`src/rtl/mini_game_rng_if.sv`:
```
// ----------------------------------------------------------------------------
// mini_game_rng_if
// Request/response bundle between the game controller and the round-value
// generator.
//   enable     : 1 = generator runs and services requests, 0 = frozen
//   req        : single-cycle request for a new round value
//   seed_load  : load seed_in into the LFSR this cycle
//   seed_in    : 16-bit seed value
//   random_out : last accepted round value (0..MAX_VALUE), held between draws
//   valid      : one-cycle pulse when random_out updates
//   busy       : high while a draw is in progress
// Modports: master = game controller, slave = generator.
// ----------------------------------------------------------------------------
interface mini_game_rng_if;
    logic        enable;
    logic        req;
    logic        seed_load;
    logic [15:0] seed_in;
    logic [3:0]  random_out;
    logic        valid;
    logic        busy;

    modport master (
        output enable, req, seed_load, seed_in,
        input  random_out, valid, busy
    );

    modport slave (
        input  enable, req, seed_load, seed_in,
        output random_out, valid, busy
    );
endinterface

```
`src/rtl/mini_game_rng.sv`:
```
// ----------------------------------------------------------------------------
// mini_game_rng
// Round-value generator for the mini-game. A free-running 16-bit Galois LFSR
// (mask 16'hB400) is sampled on request; the low nibble is the candidate.
// Candidates above MAX_VALUE are rejected, and with NO_REPEAT a candidate equal
// to the previous output is rejected too (except the first draw after reset).
// After MAX_TRIES rejected evaluations the previous output is advanced by one
// (mod MAX_VALUE+1) so every request completes.
// Ports:
//   clk   : system clock
//   reset : synchronous, active-high reset
//   bus   : mini_game_rng_if.slave (enable, req, seed_load, seed_in in;
//           random_out, valid, busy out)
// ----------------------------------------------------------------------------
module mini_game_rng #(
    parameter logic [15:0] SEED      = 16'hACE1,
    parameter int          MAX_VALUE = 14,
    parameter bit          NO_REPEAT = 1'b1,
    parameter int          MAX_TRIES = 8
) (
    input  logic           clk,
    input  logic           reset,
    mini_game_rng_if.slave bus
);

    localparam int             TRY_W    = (MAX_TRIES > 1) ? $clog2(MAX_TRIES) : 1;
    localparam logic [TRY_W-1:0] LAST_TRY = TRY_W'(MAX_TRIES - 1);
    localparam logic [3:0]     MAX_V    = 4'(MAX_VALUE);
    localparam logic [15:0]    LFSR_MASK = 16'hB400;

    typedef enum logic {
        IDLE = 1'b0,
        DRAW = 1'b1
    } state_t;

    state_t           state_q,  state_d;
    logic [15:0]      lfsr_q,   lfsr_d;
    logic [3:0]       random_q, random_d;
    logic             valid_q,  valid_d;
    logic [TRY_W-1:0] tries_q,  tries_d;
    logic             first_q,  first_d;

    logic [15:0] lfsr_step;
    logic [3:0]  cand;
    logic        accept;
    logic [3:0]  fallback;

    always_comb begin
        lfsr_step = lfsr_q[0] ? ((lfsr_q >> 1) ^ LFSR_MASK) : (lfsr_q >> 1);
        // Candidate is taken from the register value before this edge's step.
        cand      = lfsr_q[3:0];
        accept    = (cand <= MAX_V) &&
                    (!NO_REPEAT || first_q || (cand != random_q));
        // random_q never exceeds MAX_V, so wrapping at MAX_V is a true modulo.
        fallback  = (random_q == MAX_V) ? 4'd0 : (random_q + 4'd1);
    end

    always_comb begin
        state_d  = state_q;
        lfsr_d   = lfsr_q;
        random_d = random_q;
        valid_d  = 1'b0;
        tries_d  = tries_q;
        first_d  = first_q;

        if (bus.seed_load) begin
            // A zero seed would lock the LFSR at zero forever.
            lfsr_d  = (bus.seed_in == 16'h0000) ? SEED : bus.seed_in;
            state_d = IDLE;
            tries_d = '0;
        end else if (bus.enable) begin
            lfsr_d = lfsr_step;
            unique case (state_q)
                IDLE: begin
                    if (bus.req) begin
                        state_d = DRAW;
                        tries_d = '0;
                    end
                end
                DRAW: begin
                    if (accept) begin
                        random_d = cand;
                        valid_d  = 1'b1;
                        first_d  = 1'b0;
                        state_d  = IDLE;
                    end else if (tries_q == LAST_TRY) begin
                        random_d = fallback;
                        valid_d  = 1'b1;
                        first_d  = 1'b0;
                        state_d  = IDLE;
                    end else begin
                        tries_d = tries_q + 1'b1;
                    end
                end
                default: state_d = IDLE;
            endcase
        end
    end

    always_ff @(posedge clk) begin
        if (reset) begin
            state_q  <= IDLE;
            lfsr_q   <= SEED;
            random_q <= 4'd0;
            valid_q  <= 1'b0;
            tries_q  <= '0;
            first_q  <= 1'b1;
        end else begin
            state_q  <= state_d;
            lfsr_q   <= lfsr_d;
            random_q <= random_d;
            valid_q  <= valid_d;
            tries_q  <= tries_d;
            first_q  <= first_d;
        end
    end

    assign bus.random_out = random_q;
    assign bus.valid      = valid_q;
    assign bus.busy       = (state_q == DRAW);

endmodule
```
`src/flat_wrapper.sv`:
```
// flat-port wrapper written by rule: the top's interface ports become plain ports
module mini_game_rng_flat 
#(
    parameter logic [15:0] SEED      = 16'hACE1,
    parameter int          MAX_VALUE = 14,
    parameter bit          NO_REPEAT = 1'b1,
    parameter int          MAX_TRIES = 8
)
  (clk, reset, bus_enable, bus_req, bus_seed_load, bus_seed_in, bus_random_out, bus_valid, bus_busy);
  mini_game_rng_if bus_i ();
  input  logic clk;
  input  logic reset;
  input wire logic [$bits(bus_i.enable)-1:0] bus_enable;
  input wire logic [$bits(bus_i.req)-1:0] bus_req;
  input wire logic [$bits(bus_i.seed_load)-1:0] bus_seed_load;
  input wire logic [$bits(bus_i.seed_in)-1:0] bus_seed_in;
  output wire logic [$bits(bus_i.random_out)-1:0] bus_random_out;
  output wire logic [$bits(bus_i.valid)-1:0] bus_valid;
  output wire logic [$bits(bus_i.busy)-1:0] bus_busy;
  assign bus_i.enable = bus_enable;
  assign bus_i.req = bus_req;
  assign bus_i.seed_load = bus_seed_load;
  assign bus_i.seed_in = bus_seed_in;
  assign bus_random_out = bus_i.random_out;
  assign bus_valid = bus_i.valid;
  assign bus_busy = bus_i.busy;
  mini_game_rng #(.SEED(SEED), .MAX_VALUE(MAX_VALUE), .NO_REPEAT(NO_REPEAT), .MAX_TRIES(MAX_TRIES)) u_core (.clk(clk), .reset(reset), .bus(bus_i));
endmodule
```
`config.mk`:
```
export PLATFORM = ihp-sg13g2
export DESIGN_NAME = mini_game_rng_flat
export DESIGN_NICKNAME = d
export VERILOG_FILES = /design/src/rtl/mini_game_rng_if.sv /design/src/rtl/mini_game_rng.sv /design/src/flat_wrapper.sv
export SDC_FILE = /design/constraint.sdc
export NUM_CORES = 1
export LEC_CHECK = 0
export BUFFER_PORTS_ARGS = -buffer_cell sg13g2_buf_2
export CAP_MARGIN = 20
export CORE_UTILIZATION = 51
export CTS_CLUSTER_DIAMETER = 80
export DETAILED_ROUTE_END_ITERATION = 7
export PLACE_DENSITY = 0.77
export SLEW_MARGIN = 20
export SYNTH_ARGS = -nofsm -noshare
export SYNTH_HDL_FRONTEND = slang
export SYNTH_SLANG_ARGS = --single-unit
export TNS_END_PERCENT = 100
```
`constraint.sdc`:
```
create_clock -name clk -period 1.3 [get_ports clk]
set_clock_uncertainty 0.15 [all_clocks]
set_input_delay 0.325 -clock clk [delete_from_list [all_inputs] [get_ports clk]]
set_output_delay 0.325 -clock clk [all_outputs]
set_load 0.02 [all_outputs]
```
==> qor.csv, run 1 <==
metric;value;unit
numCtsBuffers;5;
crit_chain;xor2_1 > nor4_2 > a21o_2 > buf_2 > a21o_1 > o21ai_1;
num_vias;1467;
power.density;451.1;nW/µm²
cts_buffer_depth;2;
synth-xor-area-share;0.03496;
syn_area_per_cell;15.06;µm²
critPathCaptureType;flip-flop;
crit_family;compound AO/OA/AOI/OAI gates;
final_net_count;292;
tap_cells;0;
synth-compound-area-share;0.1885;
fin_util;0.6613;
syn-instance-count;193;
drt-wirelength-per-cell;19.34;µm
n_antenna_cell;0;
port_buffers;26;
ys_seq_elements;26;
synth.area.mux_share;0.03745;
setup_viol;0;
slowest_stage;nor4_2;
drt_iter0_drc;60;
drv_fanout;0;
cts.sinks;26;
ir_worst_vdd;0.002910;V
worst-path-buf-inv;1;
synth_top_area_frac;0.4382;
dieArea;12210;µm²
netlist_area;2907;µm²
grt_pass1_vias;1495;
start_kind;flip-flop;
viasPerCell;5.413;
critPathMaxFanout;7;
fp-row-count;19;
grt_overflow;0;
placed_cells;263;
grt_start_max_net_pins;9;
detail-route-antenna-nets;0;
yosysUniqueCellTypes;30;
antenna_found_initial;0;
hp-class;in2reg;
drcViolationCount;0;
die_y;110.5;µm
drt-total-wl;5.240;mm
synth-simple-area-share;0.2435;
critPathRequiredTime;1.24;ns
dpl.hpwl;4.245;mm
critical_path.max_stage_delay;0.23;ns
status;finished, final reports clean;
drv_cap;0;
yosysTopAreaCell;dfrbpq_1;
die_w;110.5;µm
stdcell_count;271;
criticalPathCategory;reg2reg;
h-tree-depth;2;
min_from;reset;
yosysMostFrequentCell;nor2_1;
layout-drive-gt1-share;0.1697;
hold_viol;0;
synthTopCellsByArea;dfrbpq_1 44%, a21oi_1 8.4%, nor2_1 7.2%;
yosysSeqAreaShare;0.4382;
min_period;1.275;ns
max_slew_margin;0.9172;
rsz0062_at_grt;yes;
cp-startpoint;u_core.bus.random_out[3]$_SDFFE_PP0P_;
cts-root-buf;buf_4;
synth_comb_area_leader;simple AND/OR/NAND/NOR gates;
fmax;0.7846;GHz
max_slew.worst_pin.slew;0.2076;ns
synthTopCellsByCount;29 x nor2_1, 27 x a21oi_1, 26 x dfrbpq_1;
clkSlewWorstSetupHoldPaths;0.05;ns
fin_crit_sh;0.9804;
cts_tree;done;
firstDrtPassIters;4;
synth_warnings;1;
grt_pass1_wl;8.524;mm
area_delta_synth_final;22.35;%
place.gp.congestion;0.4704;
final_max_slew_viol_count;0;
r2r_start;u_core.bus.random_out[3]$_SDFFE_PP0P_;
grt_use_total;0.06236;
design.core.area;5378;µm²
initial_core_util;0.5405;
ios;27;
leakage;0.1271;µW
synth_top_flop_cell;dfrbpq_1;
arrival;1.21;ns
tns;0;ns
worstSkewPairLatency;0.20;ns
==> registers in the layout, indices dropped and copies added (netlist names) <==
register               cells
u_core.bus.busy            1
u_core.bus.random_out      4
u_core.bus.valid           1
u_core.first_q             1
u_core.lfsr_q             16
u_core.tries_q             3
==> layer usage <==
metal | share of wire | routed length, µm | GRT usage
Metal2 | 0.56 | 2951 | 0.1603
Metal3 | 0.42 | 2185 | 0.09635
Metal4 | 0.019 | 102 | 0.001188
Metal5 | 0 | 0 | 0
==> worst paths after layout <==
path	to	slack, ns	cells past startpoint
max	u_core.bus.random_out[2]$_SDFFE_PP0P_	0.03	6
min	u_core.bus.random_out[3]$_SDFFE_PP0P_	0.15	2
max reg2reg	u_core.bus.random_out[2]$_SDFFE_PP0P_	0.03	6
min reg2reg	u_core.tries_q[2]$_SDFFE_PP0P_	0.15	2
==> area by class of cell <==
| type | count | area [µm²] |
|---|---|---|
| Clock buffer | 5 | 72.58 |
| Clock inverter | 2 | 10.89 |
| Multi-Input combinational cell | 150 | 1477 |
| Sequential cell | 26 | 1281 |
| Fill cell | 297 | 1822 |
| Tie cell | 26 | 188.7 |
| Timing Repair Buffer | 56 | 493.5 |
| Inverter | 6 | 32.66 |
==> timing repair <==
action | 4_1_cts | 5_1_grt
hold buffers | 0 | 0
pin swaps | 0 | 2
setup buffers | 0 | 1
cloned | 0 | 0
endpoints found under the setup margin | 2 | 7
gates resized for setup | 1 | 6
==> per-stage QoR <==
stage / hold slack, ns / total power, µW / cell area (µm²) / setup slack [ns]
floorplan: 0.1239 / 1229 / 3094 / -0.009802
global placement: 0.1374 / 1285 / 3447 / -0.002607
detailed placement: 0.1397 / 1288 / 3447 / -0.02484
CTS: 0.1410 / 1610 / 3533 / 0.03576
global route: 0.1388 / 1666 / 3556 / -0.04605
finish: 0.1491 / 1604 / 3556 / 0.02546
==> cells in the final DEF, fill, tap and decap left out <==
cell type / synthesis / final
buf_2: 0 / 30
nor2_1: 29 / 29
a21oi_1: 27 / 27
tiehi: 1 / 26
buf_1: 8 / 24
dfrbpq_1: 26 / 22
o21ai_1: 18 / 18
nand2_1: 14 / 14
nand2b_1: 10 / 10
inv_1: 6 / 8
mux2_1: 6 / 6
nand3_1: 6 / 6
a21o_1: 7 / 6
nand4_1: 5 / 5
buf_4: 0 / 5
nor4_1: 4 / 4
xnor2_1: 4 / 4
dfrbpq_2: 0 / 4
xor2_1: 3 / 3
nor2b_1: 3 / 3
and2_1: 2 / 2
nand3b_1: 2 / 2
a22oi_1: 2 / 2
buf_8: 1 / 2
nor4_2: 1 / 1
and4_2: 0 / 1
and3_1: 1 / 1
a21o_2: 0 / 1
or2_1: 1 / 1
or4_1: 1 / 1
a21oi_2: 1 / 1
a221oi_1: 1 / 1
nor3_2: 0 / 1
==> where the power goes <==
group	switching (µW)	internal, µW
Combinational	91.2	79.3
Clock	179	147
Sequential	15.3	1090
Total	285	1320
==> cells by family (layout without fill, tap and decap cells) <==
group                  Yosys count  after routing
XOR/XNOR                         7              7
other                            1             26
AO/OA/AOI/OAI                   56             56
buffers and inverters           16             69
multiplexers                     6              6
AND/OR/NAND/NOR                 81             81
flip-flops                      26             26
(Power assumes the default switching activity.)
==> run 2: changes to the inputs <==
==> constraint.sdc (replaced) <==
create_clock -name clk -period 1.3 [get_ports clk]
set_clock_uncertainty 0.15 [all_clocks]
set_input_delay 0.13 -clock clk [delete_from_list [all_inputs] [get_ports clk]]
set_output_delay 0.13 -clock clk [all_outputs]
set_load 0.02 [all_outputs]
==> run 2 against run 1 <==
Flip-flop and latch count did not move. Non-clock buffer count increased by 8. First-iteration DRC count increased by 98%. Setup slack lost 0.0076 ns. Die area unchanged. Cell area up 4.0%. Clock-buffer cell count unchanged. Via count grew 4.6%. Utilization up 2.7 points. Critical path type unchanged. Largest cell class unchanged. Highest routed layer unchanged.
==> qor.csv, run 2 (synthesis results as in run 1) <==
metric;value;unit
numCtsBuffers;5;
min_period;1.282;ns
rsz0062_at_grt;yes;
r2r_start;u_core.bus.random_out[3]$_SDFFE_PP0P_;
initial_core_util;0.5405;
die_w;110.5;µm
power.density;436.6;nW/µm²
design_power_total;1615;µW
final_cell_mix;30 x buf_2, 29 x nor2_1, 26 x a21oi_1, 26 x tiehi, 23 x buf_1;
critPathRequiredTime;1.20;ns
multi_input_area;1495;µm²
final_net_count;300;
drv_fanout;0;
final_common_cell;buf_2;
die_y;110.5;µm
max_slew.worst_pin.slew;0.2190;ns
layout-drive-gt1-share;0.1685;
dieArea;12210;µm²
drcViolationCount;0;
drv_cap;0;
detail-route-antenna-nets;0;
cts_tree;done;
criticalPathCategory;reg2reg;
holdWs;0.006703;ns
r2r-end;u_core.bus.random_out[3]$_SDFFE_PP0P_;
grt_overflow;0;
cts.sinks;26;
metal4_length;186;µm
cp-startpoint;u_core.bus.random_out[3]$_SDFFE_PP0P_;
grt_start_max_net_pins;9;
firstDrtPassIters;4;
place.gp.congestion;0.4969;
clkSlewWorstSetupHoldPaths;0.05;ns
r2r_cells;5;
n_antenna_cell;0;
critPathMaxFanout;7;
ios;27;
fmax;0.7799;GHz
hold_viol;0;
max_slew_margin;0.9126;
largest_reg_flops;16;
fp-row-count;19;
ir_worst_vdd;0.004064;V
start_kind;flip-flop;
h-tree-depth;2;
area.sequential;1281;µm²
cts-root-buf;buf_4;
viasPerCell;5.502;
drt_iter0_drc;119;
grt_pass1_vias;1532;
grt_use_total;0.06431;
hold_path_depth;3;
cts_buffer_depth;2;
grt_pass1_wl;9.014;mm
setup_viol;0;
worstSkewPairLatency;0.19;ns
design.core.area;5378;µm²
leakage;0.1231;µW
critPathCaptureType;flip-flop;
arrival;1.19;ns
drt-wirelength-per-cell;19.67;µm
status;finished, final reports clean;
wl_metal3;2.271;mm
antenna_found_initial;0;
regMostFlops;u_core.lfsr_q;
crit_end;u_core.bus.random_out[3]$_SDFFE_PP0P_;
wl_metal2;3.031;mm
r2r_setup_slack;0.02;ns
fin_crit_sh;0.9863;
drt-total-wl;5.489;mm
port_buffers;26;
num_vias;1535;
tap_cells;0;
fillers;272;
dpl.hpwl;4.107;mm
hp-class;in2reg;
final_max_slew_viol_count;0;
topRoutingLayerUsed;Metal4;
fin_util;0.6879;
area_delta_synth_final;27.28;%
tns;0;ns
-- run 2: critical path, cell delays in order (launching register included) --
cell,delay (ns)
dfrbpq_2,0.19
xor2_1,0.12
nor4_2,0.24
a21o_2,0.22
a21oi_2,0.08
a221oi_1,0.15
-- run 2: layout make-up --
| cell class | count | share of cell area |
|---|---|---|
| sequential | 26 | 0.3462 |
| inverter | 6 | 0.008828 |
| tie | 26 | 0.05101 |
| multi-input combinational | 150 | 0.4041 |
| clock inverter | 2 | 0.002943 |
| timing repair buffer | 64 | 0.1672 |
| clock buffer | 5 | 0.01962 |
-- run 2: metrics by stage --
| step | cell area [µm²] | setup WS, ns | std cells |
|---|---|---|---|
| final | 3700 | 0.01782 | 279 |
| after global placement | 3369 | 0.07552 | 257 |
| after global routing | 3700 | -0.04588 | 279 |
| after detailed placement | 3369 | 0.02666 | 257 |
| after CTS | 3632 | 0.01109 | 275 |
| after floorplan | 3094 | -0.009802 | 218 |
-- run 2: report_power, final --
part           switching [µW]  internal [µW]
Clock                     174            147
Combinational            96.7           92.0
Sequential               12.8           1090
-- run 2: repair_timing --
action,4_1_cts,5_1_grt
setup buffers,0,4
endpoints found under the setup margin,0,18
hold endpoints to repair,10,0
hold buffers,11,0
resized for setup,0,10
-- run 2: how the worst min path moves through the flow --
stage | from | end
after floorplan | reset | u_core.bus.random_out[1]$_SDFFE_PP0P_
after global placement | u_core.tries_q[2]$_SDFFE_PP0P_ | u_core.tries_q[2]$_SDFFE_PP0P_
after detailed placement | u_core.tries_q[2]$_SDFFE_PP0P_ | u_core.tries_q[2]$_SDFFE_PP0P_
after CTS | bus_seed_in[15] | u_core.lfsr_q[15]$_SDFFE_PP1P_
after global routing | bus_seed_in[15] | u_core.lfsr_q[15]$_SDFFE_PP1P_
final | bus_seed_in[15] | u_core.lfsr_q[15]$_SDFFE_PP1P_
-- run 2: per-layer routing --
layer / global-route usage / vias up
Metal5: 0 / -
Metal4: 0 / 0
Metal3: 0.09782 / 30
Metal2: 0.1686 / 665
Metal1: - / 840
==> run 3: changes to the inputs <==
==> constraint.sdc (replaced) <==
create_clock -name clk -period 1.03 [get_ports clk]
set_clock_uncertainty 0.15 [all_clocks]
set_input_delay 0.103 -clock clk [delete_from_list [all_inputs] [get_ports clk]]
set_output_delay 0.103 -clock clk [all_outputs]
set_load 0.02 [all_outputs]
==> run 3 against run 2 <==
The run now ends with negative setup slack unresolved. Critical path type unchanged. Register-to-register slack got worse by 0.27 ns. Largest cell class unchanged. Cell area rose by 5.9%. Non-clock buffer count rose by 26. Largest power group unchanged. Combinational power rose by 33%. Final cell count rose by 9.7%.
==> qor.csv, run 3 (synthesis results as in run 1) <==
metric;value;unit
status;finished, violations left;
failed_checks;negative setup slack;
cts-root-buf;buf_4;
p_clk_frac;0.207;
hold_viol;0;
critPathRequiredTime;0.97;ns
rsz0062_at_grt;yes;
worst-path-buf-inv;1;
worstSkewPairLatency;0.20;ns
critPathCaptureType;flip-flop;
antenna_found_initial;0;
firstDrtPassIters;4;
grt_pass1_wl;9.388;mm
design_power_total;2077;µW
drt_iter0_drc;111;
tns;-1.938;ns
holdWs;0.01514;ns
design.core.area;5378;µm²
max_slew.worst_pin.slew;0.2112;ns
largest_reg_flops;16;
die_w;110.5;µm
cts_tree;done;
power.density;530.2;nW/µm²
regMostFlops;u_core.lfsr_q;
crit_family;compound AO/OA/AOI/OAI gates;
critical_path.max_stage_delay;0.23;ns
start_kind;flip-flop;
grt_overflow;0;
drt-total-wl;5.911;mm
fp-row-count;19;
final_common_cell;buf_1;
hp-class;in2reg;
dpl.hpwl;4.349;mm
viasPerCell;5.493;
ios;27;
h-tree-depth;2;
port_buffers;26;
grt_start_max_net_pins;9;
final_net_count;326;
setup_slack;-0.2523;ns
crit_chain;xor2_1 > nor4_2 > a21o_2 > buf_2 > a21o_1 > o21ai_1;
fin_crit_sh;1.245;
setup_viol;10;
internal_power;1703;µW
drv_fanout;0;
final_max_slew_viol_count;0;
dieArea;12210;µm²
grt_pass1_vias;1663;
num_vias;1681;
die_y;110.5;µm
clkSlewWorstSetupHoldPaths;0.05;ns
arrival;1.22;ns
layout-drive-gt1-share;0.1797;
tap_cells;0;
initial_core_util;0.5405;
min_period;1.282;ns
cts.sinks;26;
ir_worst_vdd;0.005996;V
numCtsBuffers;5;
detail-route-antenna-nets;0;
pwr-share-comb;0.121;
criticalPathCategory;reg2reg;
cts_buffer_depth;2;
critPathMaxFanout;7;
slowest_stage;nor4_2;
leakage;0.1111;µW
max_slew_margin;0.9158;
place.gp.congestion;0.4780;
seq_power_share;0.672;
netSwitchingFraction;0.1801;
grt_use_total;0.06821;
fillers;268;
drcViolationCount;0;
drt-wirelength-per-cell;19.32;µm
p_sw;374.0;µW
drv_cap;0;
area_delta_synth_final;34.77;%
fmax;0.7798;GHz
n_antenna_cell;0;
final_cell_mix;44 x buf_1, 35 x buf_2, 29 x nor2_1, 26 x tiehi, 24 x a21oi_1;
run 3: cell types whose count changed in the layout (fill, tap and decap cells not counted), sizes merged:
cell	before	now
buf	58	85
run 3: timing repair:
action,in CTS,in global routing
pin swaps,6,9
resized for setup,2,12
setup buffers,2,3
setup endpoints to repair,13,18
hold buffers,11,0
endpoints found under the hold margin,11,0
run 3: power by group through the flow:
| stage | logic [µW] | registers (µW) | clock network (µW) |
|---|---|---|---|
| after CTS | 242 | 1390 | 440 |
| after floorplan | 137 | 1410 | 0 |
| after global placement | 213 | 1410 | 0 |
| after detailed placement | 216 | 1410 | 0 |
| final | 252 | 1390 | 430 |
| after global routing | 279 | 1400 | 478 |
run 3: worst reg2reg max path, stage by stage, from the launching register on:
cell	delay [ns]
dfrbpq_2	0.19
xor2_1	0.12
nor4_2	0.23
a21o_2	0.22
buf_2	0.10
a21o_1	0.11
o21ai_1	0.05
run 3: layout make-up:
cell class	count	area (µm²)	area share
clock buffer	6	79.83	0.02038
sequential	26	1283	0.3275
timing repair buffer	90	823.7	0.2103
multi-input combinational	150	1499	0.3826
tie	26	188.7	0.04817
inverter	6	32.66	0.008337
clock inverter	2	10.89	0.002779
run 3: final timing paths:
path / start / to / slack (ns) / cells after the start
max: u_core.lfsr_q[3]$_SDFFE_PP0P_ / u_core.bus.random_out[2]$_SDFFE_PP0P_ / -0.25 / 6
min: bus_seed_in[15] / u_core.lfsr_q[15]$_SDFFE_PP1P_ / 0.02 / 3
max reg2reg: u_core.lfsr_q[3]$_SDFFE_PP0P_ / u_core.bus.random_out[2]$_SDFFE_PP0P_ / -0.25 / 6
min reg2reg: u_core.tries_q[2]$_SDFFE_PP0P_ / u_core.tries_q[2]$_SDFFE_PP0P_ / 0.21 / 3
run 3: stage by stage:
step                      setup slack [ns]  cell area [µm²]    util  std cells
after floorplan                    -0.2794             3095       -        218
after global placement             -0.2048             3560  0.6619        282
after detailed placement           -0.2407             3560  0.6619        282
after CTS                          -0.1975             3848  0.7156        303
after global routing               -0.3138             3917  0.7284        306
final                              -0.2523             3917  0.7284        306
run 3: routing by layer:
metal	track usage	vias to the layer above	routed length, µm
Metal1	-	894	-
Metal2	0.1825	725	3233
Metal3	0.09517	59	2283
Metal4	0.007918	3	385
Metal5	0	-	9
